File: config.mk
export PLATFORM = ihp-sg13g2
export DESIGN_NAME = dds_sweep_ctrl
export DESIGN_NICKNAME = d
export VERILOG_FILES = /design/src/rtl/dds_ctrl_pkg.sv /design/src/rtl/dds_step_alu.sv /design/src/rtl/dds_sweep_ctrl.sv
export SDC_FILE = /design/constraint.sdc
export NUM_CORES = 1
export LEC_CHECK = 0
export BUFFER_PORTS_ARGS = -buffer_cell sg13g2_buf_2
export CAP_MARGIN = 20
export CORE_UTILIZATION = 50
export DETAILED_ROUTE_END_ITERATION = 10
export GPL_TIMING_DRIVEN = 0
export PLACE_DENSITY_LB_ADDON = 0.25
export SYNTH_ARGS = -nofsm -noshare
export SYNTH_HDL_FRONTEND = slang
export SYNTH_HIERARCHICAL = 1
export SYNTH_SLANG_ARGS = --single-unit
File: constraint.sdc
create_clock -name clk -period 3.55 [get_ports clk]
set_clock_uncertainty 0.05 [all_clocks]
set_input_delay 0.1775 -clock clk [delete_from_list [all_inputs] [get_ports clk]]
set_output_delay 0.1775 -clock clk [all_outputs]
set_load 0.02 [all_outputs]
File: src/rtl/dds_ctrl_pkg.sv
// Shared definitions for the DDS sweep controller.
//   - Sweep mode encodings (value of the mode input).
//   - Controller FSM state encodings.
//   - Default widths: frequency word N and dwell counter DW.
package dds_ctrl_pkg;

  localparam int unsigned N_DEF  = 24;
  localparam int unsigned DW_DEF = 16;

  typedef enum logic [1:0] {
    MODE_UP  = 2'b00,
    MODE_DN  = 2'b01,
    MODE_TRI = 2'b10,
    MODE_SAW = 2'b11
  } mode_e;

  typedef enum logic [1:0] {
    S_IDLE   = 2'b00,
    S_RUN    = 2'b01,
    S_FINISH = 2'b10
  } state_e;

endpackage

File: src/rtl/dds_step_alu.sv
// Clamped frequency-word step, purely combinational.
//   i_cur, i_step, i_lo, i_hi : current word, increment, sweep bounds
//   i_dir                      : 1 = step up towards i_hi, 0 = step down towards i_lo
//   o_next                     : next word, clamped into [i_lo, i_hi]
//   o_at_limit                 : i_cur already sits on the bound in direction i_dir
module dds_step_alu #(
  parameter int unsigned N = 24
) (
  input  logic [N-1:0] i_cur,
  input  logic [N-1:0] i_step,
  input  logic [N-1:0] i_lo,
  input  logic [N-1:0] i_hi,
  input  logic         i_dir,
  output logic [N-1:0] o_next,
  output logic         o_at_limit
);

  // One extra bit so neither the sum nor the floor compare can wrap.
  logic [N:0] w_sum;
  logic [N:0] w_floor;

  assign w_sum   = {1'b0, i_cur} + {1'b0, i_step};
  assign w_floor = {1'b0, i_lo} + {1'b0, i_step};

  always_comb begin
    o_next     = i_cur;
    o_at_limit = 1'b0;
    if (i_dir) begin
      o_next     = (w_sum > {1'b0, i_hi}) ? i_hi : w_sum[N-1:0];
      o_at_limit = (i_cur >= i_hi);
    end else begin
      o_next     = ({1'b0, i_cur} < w_floor) ? i_lo : (i_cur - i_step);
      o_at_limit = (i_cur <= i_lo);
    end
  end

endmodule

File: src/rtl/dds_sweep_ctrl.sv
// Stepped frequency-sweep sequencer feeding the DDS frequency word.
//   clk, rst_n          : clock, asynchronous active-low reset
//   start, abort        : begin a sweep (IDLE only) / stop a running sweep
//   mode                : 00 up, 01 down, 10 triangle, 11 sawtooth
//   fw_lo, fw_hi        : sweep bounds; fw_step increment; dwell cycles per word (0 = 1)
//   freq_word           : current word to the DDS
//   busy, done          : sweeping / single sweep finished pulse
//   step_stb, err       : first cycle of a new word / rejected start pulse
module dds_sweep_ctrl
  import dds_ctrl_pkg::*;
#(
  parameter int unsigned N  = N_DEF,
  parameter int unsigned DW = DW_DEF
) (
  input  logic          clk,
  input  logic          rst_n,
  input  logic          start,
  input  logic          abort,
  input  logic [1:0]    mode,
  input  logic [N-1:0]  fw_lo,
  input  logic [N-1:0]  fw_hi,
  input  logic [N-1:0]  fw_step,
  input  logic [DW-1:0] dwell,
  output logic [N-1:0]  freq_word,
  output logic          busy,
  output logic          done,
  output logic          step_stb,
  output logic          err
);

  state_e        r_state, w_state_nxt;
  mode_e         r_mode, w_mode_nxt;
  logic [N-1:0]  r_lo, w_lo_nxt, r_hi, w_hi_nxt, r_step, w_step_nxt;
  logic [N-1:0]  r_freq, w_freq_nxt;
  logic [DW-1:0] r_dwell, w_dwell_nxt, r_cnt, w_cnt_nxt, w_dwell_eff;
  logic          r_dir, w_dir_nxt, r_stb, w_stb_nxt, r_err, w_err_nxt;

  logic [N-1:0]  w_fwd_next, w_rev_next, w_take_word;
  logic          w_fwd_lim, w_rev_lim, w_take, w_flip;

  assign w_dwell_eff = (dwell == '0) ? DW'(1) : dwell;

  // Forward step follows the current direction; the reverse instance supplies the
  // first word after a triangle turnaround. Both limits set means lo == hi.
  dds_step_alu #(.N(N)) u_alu_fwd (
    .i_cur      (r_freq),
    .i_step     (r_step),
    .i_lo       (r_lo),
    .i_hi       (r_hi),
    .i_dir      (r_dir),
    .o_next     (w_fwd_next),
    .o_at_limit (w_fwd_lim)
  );

  dds_step_alu #(.N(N)) u_alu_rev (
    .i_cur      (r_freq),
    .i_step     (r_step),
    .i_lo       (r_lo),
    .i_hi       (r_hi),
    .i_dir      (~r_dir),
    .o_next     (w_rev_next),
    .o_at_limit (w_rev_lim)
  );

  always_ff @(posedge clk or negedge rst_n) begin
    if (!rst_n) begin
      r_state <= S_IDLE;
      r_mode  <= MODE_UP;
      r_lo    <= '0;
      r_hi    <= '0;
      r_step  <= '0;
      r_freq  <= '0;
      r_dwell <= '0;
      r_cnt   <= '0;
      r_dir   <= 1'b1;
      r_stb   <= 1'b0;
      r_err   <= 1'b0;
    end else begin
      r_state <= w_state_nxt;
      r_mode  <= w_mode_nxt;
      r_lo    <= w_lo_nxt;
      r_hi    <= w_hi_nxt;
      r_step  <= w_step_nxt;
      r_freq  <= w_freq_nxt;
      r_dwell <= w_dwell_nxt;
      r_cnt   <= w_cnt_nxt;
      r_dir   <= w_dir_nxt;
      r_stb   <= w_stb_nxt;
      r_err   <= w_err_nxt;
    end
  end

  always_comb begin
    w_state_nxt = r_state;
    w_mode_nxt  = r_mode;
    w_lo_nxt    = r_lo;
    w_hi_nxt    = r_hi;
    w_step_nxt  = r_step;
    w_freq_nxt  = r_freq;
    w_dwell_nxt = r_dwell;
    w_cnt_nxt   = r_cnt;
    w_dir_nxt   = r_dir;
    w_stb_nxt   = 1'b0;
    w_err_nxt   = 1'b0;
    w_take      = 1'b0;
    w_take_word = w_fwd_next;
    w_flip      = 1'b0;

    unique case (r_state)
      S_IDLE: begin
        if (start && !abort) begin
          if ((fw_step == '0) || (fw_lo > fw_hi)) begin
            w_err_nxt = 1'b1;
          end else begin
            w_mode_nxt  = mode_e'(mode);
            w_lo_nxt    = fw_lo;
            w_hi_nxt    = fw_hi;
            w_step_nxt  = fw_step;
            w_dwell_nxt = w_dwell_eff;
            w_cnt_nxt   = w_dwell_eff - DW'(1);
            w_dir_nxt   = (mode != MODE_DN);
            w_freq_nxt  = (mode == MODE_DN) ? fw_hi : fw_lo;
            w_stb_nxt   = 1'b1;
            w_state_nxt = S_RUN;
          end
        end
      end
      S_RUN: begin
        if (abort) begin
          w_state_nxt = S_IDLE;
        end else if (r_cnt != '0) begin
          w_cnt_nxt = r_cnt - DW'(1);
        end else begin
          unique case (r_mode)
            MODE_UP, MODE_DN: begin
              if (w_fwd_lim) w_state_nxt = S_FINISH;
              else           w_take      = 1'b1;
            end
            MODE_TRI: begin
              // lo == hi: hold the single word without further strobes.
              if (!(w_fwd_lim && w_rev_lim)) begin
                w_take = 1'b1;
                if (w_fwd_lim) begin
                  w_flip      = 1'b1;
                  w_take_word = w_rev_next;
                end
              end
            end
            MODE_SAW: begin
              if (!(w_fwd_lim && w_rev_lim)) begin
                w_take = 1'b1;
                if (w_fwd_lim) w_take_word = r_lo;
              end
            end
            default: ;
          endcase
        end
      end
      S_FINISH: w_state_nxt = S_IDLE;
      default:  w_state_nxt = S_IDLE;
    endcase

    if (w_take) begin
      w_freq_nxt = w_take_word;
      w_stb_nxt  = 1'b1;
      w_cnt_nxt  = r_dwell - DW'(1);
    end
    if (w_flip) w_dir_nxt = ~r_dir;
  end

  assign freq_word = r_freq;
  assign busy      = (r_state == S_RUN);
  assign done      = (r_state == S_FINISH);
  assign step_stb  = r_stb;
  assign err       = r_err;

endmodule

==> flow_metrics.env, run 1 <==
export IMPL_worst_pin_slew_ps=908
export IMPL_clkSlewWorstSetupHoldPaths_ps=20
export IMPL_tritoncts="built"
export IMPL_syn_to_final_growth_pct=20.3
export IMPL_leakagePower_nw=2430
export IMPL_min_path_cells=2
export IMPL_wl_metal4_mm=14.0
export IMPL_r2r_cells=33
export IMPL_wl_metal2_mm=61.0
export IMPL_setup_viol=41
export IMPL_crit_required_ps=3680
export IMPL_p_int_mw=12.1
export IMPL_crit_cells=33
export IMPL_h_tree_depth=5
export IMPL_synthTopCellsByArea="dfrbpq_1, mux2_1, o21ai_1, xnor2_1, nand2_1"
export IMPL_hp_class="input pin to flip-flop"
export IMPL_cts_buffer_depth=3
export IMPL_insertion_delay_ps=290
export IMPL_placeableCoreArea_mm2=0.0852
export IMPL_cp_max_fo=8
export IMPL_die_y_um=328
export IMPL_outcome="finished, violations left"
export IMPL_firstDrtPassIters=5
export IMPL_grt_pass1_wl_mm=199
export IMPL_layout_drive_gt1_share_pct=15.2
export IMPL_grt_overflow_total=0
export IMPL_place_gp_congestion=0.541
export IMPL_clock_sinks=135
export IMPL_ys_ff_latch=135
export IMPL_yosys_warnings=5
export IMPL_via_per_inst=7.04
export IMPL_pwr_share_comb_pct=73.0
export IMPL_hold_viol_final=0
export IMPL_dpl_cell_count=3937
export IMPL_wl_mm=137
export IMPL_synth_most_common_cell="nand2_1"
export IMPL_crit_end="r_cnt[11]$_DFFE_PN0P_"
export IMPL_crit_family="compound AO/OA/AOI/OAI gates"
export IMPL_hpwlAfterDp_mm=108
export IMPL_p_switching_mw=10.1
export IMPL_antenna_found_initial=0
export IMPL_clock_root_buffer="buf_16"
export IMPL_grt_use_total_pct=16.0
export IMPL_die_area_mm2=0.108
export IMPL_crit_reg2reg_launch="freq_word[0]$_DFFE_PN0P_"
export IMPL_cp_num_buf_inv=6
export IMPL_ant_nets=0
export IMPL_max_stage_delay_ps=410
export IMPL_highest_layer="Metal5"
export IMPL_syn_area_mm2=0.0431
export IMPL_antenna_cells=0
export IMPL_syn_num_nets=3695
export IMPL_rsz0062_at_grt="true"
export IMPL_synth_top_cell_by_area="dfrbpq_1"
export IMPL_relSlewSlack_pct=63.8
export IMPL_drt_iter0_drc=2742
export IMPL_synth_commonest_cells="nand2_1, o21ai_1, nor2_1"
export IMPL_p_sw_share_pct=45.5
export IMPL_synth_cell_type_count=43
export IMPL_crit_type="flip-flop to flip-flop"
export IMPL_cts_buffers=49
export IMPL_drv_fanout=1
export IMPL_worst_slack_ps=-596
export IMPL_irDropWorstVdd_mv=15.3
export IMPL_synth_avg_cell_area_um2=12.0
export IMPL_metal3_length_mm=61.4
export IMPL_max_cap_viol_count=0
export IMPL_start_kind="flip-flop"
export IMPL_initial_core_util_pct=50.5
export IMPL_rows=77
export IMPL_synth_seq_area_share_pct=15.4
export IMPL_tap_cells=0
export IMPL_synth_top_area_share_pct=15.4
export IMPL_crit_start="freq_word[0]$_DFFE_PN0P_"
export IMPL_fmax_mhz=241
export IMPL_cp_data_arrival_time_ps=4270
export IMPL_critPathSlowestCell="o21ai_1"
export IMPL_clock_power_share_pct=12.3
export IMPL_r2r_slack_ps=-600
export IMPL_drc=0
export IMPL_place_ws_ps=-1520
export IMPL_wl_per_cell_um=32.2
export IMPL_end_kind="flip-flop"
export IMPL_vias=30051
export IMPL_num_nets_final=4355
export IMPL_p_per_area_mw_per_mm2=428
export IMPL_share_seq_of_total_power_pct=14.7
export IMPL_grt_start_max_net_pins=17
export IMPL_drv_slew=0
export IMPL_grt_pass1_vias=27665
export IMPL_ios=122
export IMPL_violations="fanout limit, setup timing"
export IMPL_post_route_min_period_ps=4150
export IMPL_port_buffers=119
export IMPL_synthCells=3601
export IMPL_period_share_pct=117
export IMPL_die_x_um=328
export IMPL_synth_ff_type="dfrbpq_1"
export IMPL_fin_cells=4267
export IMPL_reg2reg_to="r_cnt[11]$_DFFE_PN0P_"
timing repair:
item | in CTS | in global routing
gates resized for setup | 234 | 64
hold buffers | 34 | 0
pin swaps | 128 | 63
endpoints found under the setup margin | 42 | 41
endpoints found under the hold margin | 34 | 0
setup buffers | 233 | 32
state kept, by name (all words and copies together) (netlist names), 2 cells and up:
name	count
r_cnt	16
r_mode	2
r_dwell	16
freq_word	24
r_hi	24
r_step	24
r_lo	24
r_state	2
worst min path at each step:
stage                               start                      to  slack (ps)
finish                        fw_step[23]  r_step[23]$_DFFE_PN0P_          50
global route                  fw_step[23]  r_step[23]$_DFFE_PN0P_           4
CTS                           fw_step[23]  r_step[23]$_DFFE_PN0P_           1
detailed placement  r_cnt[10]$_DFFE_PN0P_   r_cnt[10]$_DFFE_PN0P_         250
global placement    r_cnt[10]$_DFFE_PN0P_   r_cnt[10]$_DFFE_PN0P_         250
floorplan                           rst_n           err$_DFF_PN0_         220
worst reg2reg max path: cells and delay by family, from the launching register on:
kind                   cells  stage delay [ps]
flip-flops                 1              210
multiplexers               2              300
buffers and inverters      6              600
AND/OR/NAND/NOR            8              800
AO/OA/AOI/OAI             17             2060
cells in the final DEF (no fill, tap or decap), drive strengths merged, types with 79 or more instances in the layout:
| cell | instances |
|---|---|
| a21o | 92 |
| a21oi | 232 |
| a221oi | 144 |
| and2 | 79 |
| buf | 1008 |
| dfrbpq | 135 |
| inv | 182 |
| mux2 | 244 |
| nand2 | 342 |
| nand2b | 116 |
| nand3 | 136 |
| nor2 | 286 |
| nor3 | 136 |
| o21ai | 331 |
| xnor2 | 178 |
| xor2 | 93 |
power groups by stage:
stage	logic [mW]	registers (mW)	clock network, mW
after global placement	13.4	3.25	0
after CTS	15.4	3.23	2.71
after detailed placement	13.9	3.25	0
final	16.2	3.26	2.74
after floorplan	10.6	3.01	0
after global routing	17.4	3.29	2.79
layout make-up:
cell class,instances,area (um2)
timing repair buffer,620,5840
sequential,135,6660
fill,4731,33400
clock buffer,50,2230
inverter,175,967
multi-input combinational,2908,31800
buffer,372,4220
clock inverter,7,38.1
cells by family after synthesis:
group | share of synthesized area [%]
XOR/XNOR | 9.14
buffers and inverters | 11.9
flip-flops | 15.4
AO/OA/AOI/OAI | 21.5
multiplexers | 10.3
AND/OR/NAND/NOR | 31.7
metal layers:
metal | track usage [%] | up-vias
Metal1 | - | 14049
Metal2 | 37.7 | 14133
Metal3 | 25.8 | 1792
Metal4 | 1.51 | 77
Metal5 | 0.153 | -
per-stage QoR:
step	total power, mW	hold slack, ps	cell area (um2)	utilization (%)	setup TNS, ps
after floorplan	13.6	220	43100	-	0
after global placement	16.6	247	44200	51.8	-27900
after detailed placement	17.2	249	45700	53.7	-42410
after CTS	21.3	1.11	51300	60.2	-9440
after global routing	23.5	4.08	51800	60.8	-27680
final	22.2	52.3	51800	60.8	-19530
Note: power is estimated with default switching activity, not from simulation.
==> inputs of run 2 (changes only) <==
--- a/config.mk
+++ b/config.mk
@@ -8,9 +8,11 @@
 export BUFFER_PORTS_ARGS = -buffer_cell sg13g2_buf_2
 export CAP_MARGIN = 20
 export CORE_UTILIZATION = 50
+export CTS_BUF_LIST = sg13g2_buf_8
 export DETAILED_ROUTE_END_ITERATION = 10
 export GPL_TIMING_DRIVEN = 0
-export PLACE_DENSITY_LB_ADDON = 0.25
+export HOLD_SLACK_MARGIN = 0.15
+export PLACE_DENSITY = 0.71
 export SYNTH_ARGS = -nofsm -noshare
 export SYNTH_HDL_FRONTEND = slang
 export SYNTH_HIERARCHICAL = 1
==> run 2 against run 1 <==
  * The run still ends with fanout limit, setup timing unresolved
  * Sequential power barely moved
  * Sequential share of layout area barely moved
  * Utilization fell by 0.060 points
  * Flip-flop and latch count did not move
  * Total power fell by 5.5%
  * Critical endpoint is now freq_word[2]$_DFFE_PN0P_
  * Largest cell class unchanged
  * Highest routed layer unchanged
==> flow_metrics.env, run 2 (synthesized netlist as in run 1, its figures left out) <==
export IMPL_placeableCoreArea_mm2=0.0852
export IMPL_place_gp_congestion=0.548
export IMPL_cp_max_fo=7
export IMPL_max_stage_delay_ps=220
export IMPL_clkSlewWorstSetupHoldPaths_ps=30
export IMPL_clock_sinks=135
export IMPL_grt_overflow_total=0
export IMPL_hp_class="input pin to async pin"
export IMPL_end_kind="flip-flop"
export IMPL_critPathSlowestCell="dfrbpq_2"
export IMPL_outcome="finished, violations left"
export IMPL_hold_viol_final=0
export IMPL_r2r_slack_ps=-600
export IMPL_irDropWorstVdd_mv=19.8
export IMPL_fin_util_pct=60.7
export IMPL_vias=30288
export IMPL_start_kind="flip-flop"
export IMPL_die_x_um=328
export IMPL_antenna_cells=0
export IMPL_grt_pass1_wl_mm=200
export IMPL_die_y_um=328
export IMPL_clock_root_buffer="buf_8"
export IMPL_cp_data_arrival_time_ps=4290
export IMPL_max_cap_viol_count=0
export IMPL_syn_to_final_growth_pct=20.2
export IMPL_leakagePower_nw=2420
export IMPL_period_share_pct=117
export IMPL_post_route_min_period_ps=4150
export IMPL_crit_type="flip-flop to flip-flop"
export IMPL_drt_iter0_drc=2750
export IMPL_wl_mm=137
export IMPL_cts_buffers=49
export IMPL_setup_tns_final_ps=-17520
export IMPL_grt_use_total_pct=15.9
export IMPL_drc=0
export IMPL_relSlewSlack_pct=61.4
export IMPL_layout_drive_gt1_share_pct=15.4
export IMPL_rows=77
export IMPL_wl_per_cell_um=31.9
export IMPL_via_per_inst=7.07
export IMPL_grt_start_max_net_pins=17
export IMPL_port_buffers=119
export IMPL_drv_slew=0
export IMPL_setup_viol=41
export IMPL_grt_pass1_vias=27850
export IMPL_drv_fanout=1
export IMPL_worst_slack_ps=-598
export IMPL_crit_required_ps=3690
export IMPL_cts_buffer_depth=3
export IMPL_tritoncts="built"
export IMPL_firstDrtPassIters=5
export IMPL_fmax_mhz=241
export IMPL_p_per_area_mw_per_mm2=405
export IMPL_rsz0062_at_grt="true"
export IMPL_ant_nets=0
export IMPL_initial_core_util_pct=50.5
export IMPL_layout_common_cells="buf_1, o21ai_1, nand2_1"
export IMPL_final_common_cell="buf_1"
export IMPL_num_nets_final=4375
export IMPL_insertion_delay_ps=320
export IMPL_die_area_mm2=0.108
export IMPL_ios=122
export IMPL_violations="fanout limit, setup timing"
export IMPL_worst_pin_slew_ps=967
export IMPL_antenna_found_initial=0
export IMPL_h_tree_depth=5
export IMPL_hpwlAfterDp_mm=108
export IMPL_tap_cells=0
[run 2: layout make-up]
type	instances	area, um2
multi-input cells	2908	31900
fillers	4750	33500
clock inverters	8	43.5
clock buffers	49	1160
plain buffers	370	4320
inverters	175	969
repair buffers	642	6700
flip-flops and latches	135	6650
[run 2: path summary, 6_finish.rpt]
| path | depth (start not counted) | endpoint | start |
|---|---|---|---|
| setup reg to reg | 33 | freq_word[2]$_DFFE_PN0P_ | freq_word[0]$_DFFE_PN0P_ |
| setup / recovery | 33 | freq_word[2]$_DFFE_PN0P_ | freq_word[0]$_DFFE_PN0P_ |
| min in group clk | 2 | r_cnt[5]$_DFFE_PN0P_ | r_cnt[5]$_DFFE_PN0P_ |
| hold / removal | 2 | r_lo[15]$_DFFE_PN0P_ | rst_n |
| max in group asynchronous | 5 | r_mode[1]$_DFFE_PN0P_ | rst_n |
| hold reg to reg | 2 | r_cnt[5]$_DFFE_PN0P_ | r_cnt[5]$_DFFE_PN0P_ |
[run 2: where the power goes]
group,switching (mW),internal (mW)
Combinational,8.75,7.37
Clock,0.553,1.02
Sequential,0.538,2.72
Total,9.84,11.1
[run 2: per-layer routing]
| layer | routed length (um) | global-route usage, % | up-vias |
|---|---|---|---|
| Metal1 | - | - | 14078 |
| Metal2 | 61100 | 37.8 | 14288 |
| Metal3 | 60800 | 25.7 | 1849 |
| Metal4 | 13600 | 1.05 | 73 |
| Metal5 | 1070 | 0.342 | - |
[run 2: what timing repair did]
item / CTS / global route
setup buffers: 176 / 55
hold buffers: 92 / 0
endpoints found under the hold margin: 96 / 0
endpoints found under the setup margin: 42 / 44
gates cloned: 0 / 0
pin swaps: 140 / 83
gates resized for setup: 257 / 69
[run 2: through the flow]
step | worst slack (ps) | instance area (um2) | total power, mW | hold slack [ps] | std cells
finish | -598 | 51700 | 21.0 | 246 | 4287
global route | -815 | 51700 | 22.2 | 221 | 4287
CTS | -335 | 51100 | 20.2 | 234 | 4245
detailed placement | -1490 | 45700 | 17.2 | 247 | 3938
global placement | -928 | 44200 | 16.6 | 242 | 3720
floorplan | 20.7 | 43100 | 13.6 | 220 | 3601
[run 2: worst max-delay path, delay by kind of cell (launching register included)]
kind	cells	cell delay (ps)
multiplexers	2	310
AO/OA/AOI/OAI	11	1360
flip-flops	1	220
AND/OR/NAND/NOR	8	860
buffers and inverters	12	1190
==> inputs of run 3 (changes only) <==
--- a/config.mk
+++ b/config.mk
@@ -8,9 +8,7 @@
 export BUFFER_PORTS_ARGS = -buffer_cell sg13g2_buf_2
 export CAP_MARGIN = 20
 export CORE_UTILIZATION = 50
-export CTS_BUF_LIST = sg13g2_buf_8
 export DETAILED_ROUTE_END_ITERATION = 10
-export GPL_TIMING_DRIVEN = 0
 export HOLD_SLACK_MARGIN = 0.15
 export PLACE_DENSITY = 0.71
 export SYNTH_ARGS = -nofsm -noshare
==> run 3 against run 2 <==
  * The flow still finishes with violations (fanout limit, setup timing)
  * Combinational power grew 6%
  * Global-route usage grew 1.0 points
  * Count of clock-buffer cells in the layout grew 1
  * Critical path type unchanged
  * Largest cell class unchanged
==> flow_metrics.env, run 3 (synthesized netlist as in run 1, its figures left out) <==
export IMPL_outcome="finished, violations left"
export IMPL_violations="fanout limit, setup timing"
export IMPL_initial_core_util_pct=50.5
export IMPL_max_cap_viol_count=0
export IMPL_die_x_um=328
export IMPL_worst_pin_slew_ps=914
export IMPL_relSlewSlack_pct=63.5
export IMPL_clkSlewWorstSetupHoldPaths_ps=20
export IMPL_wl_mm=147
export IMPL_ant_nets=0
export IMPL_hpwlAfterDp_mm=116
export IMPL_metal3_length_mm=60.7
export IMPL_placed_area_mm2=0.0490
export IMPL_tritoncts="built"
export IMPL_setup_tns_final_ps=-6850
export IMPL_layout_drive_gt1_share_pct=12.2
export IMPL_insertion_delay_ps=320
export IMPL_start_kind="flip-flop"
export IMPL_cts_buffers=49
export IMPL_drt_iter0_drc=3543
export IMPL_clock_sinks=135
export IMPL_cp_data_arrival_time_ps=4230
export IMPL_grt_pass1_wl_mm=211
export IMPL_wl_metal2_mm=63.4
export IMPL_post_route_min_period_ps=4080
export IMPL_layout_common_cells="buf_1, o21ai_1, nand2_1"
export IMPL_place_gp_congestion=0.584
export IMPL_p_sw_share_pct=46.3
export IMPL_critPathSlowestCell="a221oi_1"
export IMPL_grt_use_total_pct=17.0
export IMPL_fill_cells=4547
export IMPL_p_int_mw=12.4
export IMPL_multiInputGateArea_mm2=0.0317
export IMPL_p_per_area_mw_per_mm2=424
export IMPL_hold_viol_final=0
export IMPL_grt_pass1_vias=29128
export IMPL_end_kind="flip-flop"
export IMPL_die_area_mm2=0.108
export IMPL_via_per_inst=6.96
export IMPL_max_stage_delay_ps=250
export IMPL_firstDrtPassIters=5
export IMPL_p_switching_mw=10.7
export IMPL_drc=0
export IMPL_ios=122
export IMPL_worst_slack_ps=-530
export IMPL_fin_cells=4676
export IMPL_register_area_mm2=0.00663
export IMPL_die_y_um=328
export IMPL_period_share_pct=115
export IMPL_cp_max_fo=3
export IMPL_share_seq_of_total_power_pct=13.7
export IMPL_antenna_found_initial=0
export IMPL_path_common_cell="buf_1"
export IMPL_grt_start_max_net_pins=17
export IMPL_pwr_share_comb_pct=74.2
export IMPL_cts_buffer_depth=3
export IMPL_clock_power_share_pct=12.1
export IMPL_setup_viol=35
export IMPL_drv_fanout=1
export IMPL_dpl_cell_count=4424
export IMPL_clock_root_buffer="buf_16"
export IMPL_antenna_cells=0
export IMPL_rsz0062_at_grt="true"
export IMPL_grt_overflow_total=0
export IMPL_wl_per_cell_um=31.4
export IMPL_leakagePower_nw=2290
export IMPL_wl_metal4_mm=22.2
export IMPL_fmax_mhz=245
export IMPL_rows=77
export IMPL_syn_to_final_growth_pct=26.4
export IMPL_tap_cells=0
export IMPL_crit_type="flip-flop to flip-flop"
export IMPL_irDropWorstVdd_mv=14.2
export IMPL_final_common_cell="buf_1"
export IMPL_design_area_mm2=0.0544
export IMPL_drv_slew=0
export IMPL_fin_util_pct=63.9
export IMPL_crit_required_ps=3700
export IMPL_place_ws_ps=-522
export IMPL_hp_class="input pin to flip-flop"
export IMPL_port_buffers=121
export IMPL_num_nets_final=4764
export IMPL_h_tree_depth=5
export IMPL_placeableCoreArea_mm2=0.0852
export IMPL_vias=32568
-- run 3: layout make-up --
cell class / instances / area share (%)
clock inverters: 7 / 0.0700
inverters: 175 / 1.77
clock buffers: 50 / 4.10
flip-flops and latches: 135 / 12.2
repair buffers: 1401 / 23.6
multi-input cells: 2908 / 58.3
-- run 3: worst max-delay path: cells and delay by family (launching register included) --
kind | cells | cell delay, ps
AO/OA/AOI/OAI | 3 | 410
XOR/XNOR | 1 | 110
buffers and inverters | 32 | 2490
flip-flops | 1 | 190
multiplexers | 3 | 340
AND/OR/NAND/NOR | 3 | 370
-- run 3: stage by stage --
stage	hold slack (ps)	power, mW
floorplan	220	13.6
global placement	236	18.5
detailed placement	246	18.7
CTS	161	22.0
global route	166	24.4
finish	164	23.1
-- run 3: power groups by stage --
stage          clock network (mW)  registers, mW  logic [mW]
3_3_place_gp                    0           3.13        15.3
4_1_cts                      2.78           3.14        16.1
3_5_place_dp                    0           3.14        15.6
6_report                     2.79           3.16        17.1
2_1_floorplan                   0           3.01        10.6
5_1_grt                      2.87           3.21        18.3
-- run 3: final timing paths --
| kind | start | end | slack, ps | depth (start not counted) |
|---|---|---|---|---|
| worst min-delay path | fw_hi[7] | r_hi[7]$_DFFE_PN0P_ | 160 | 3 |
| min in group asynchronous | rst_n | freq_word[9]$_DFFE_PN0P_ | 260 | 2 |
| worst min register to register | r_cnt[5]$_DFFE_PN0P_ | r_cnt[5]$_DFFE_PN0P_ | 250 | 2 |
| worst max-delay path | r_step[1]$_DFFE_PN0P_ | freq_word[4]$_DFFE_PN0P_ | -530 | 42 |
| worst max register to register | r_step[1]$_DFFE_PN0P_ | freq_word[4]$_DFFE_PN0P_ | -530 | 42 |
| max in group asynchronous | rst_n | r_dwell[8]$_DFFE_PN0P_ | 2490 | 4 |
-- run 3: metal layers --
metal | global-route usage (%) | part of all wire, %
Metal5 | 0.0639 | 0.42
Metal4 | 3.37 | 15
Metal3 | 25.7 | 41
Metal2 | 40.6 | 43
-- run 3: what timing repair did --
item / CTS / global route
setup buffers: 32 / 76
hold buffers: 92 / 0
gates resized for setup: 70 / 81
setup endpoints to repair: 37 / 39
pin swaps: 64 / 109
endpoints found under the hold margin: 92 / 0
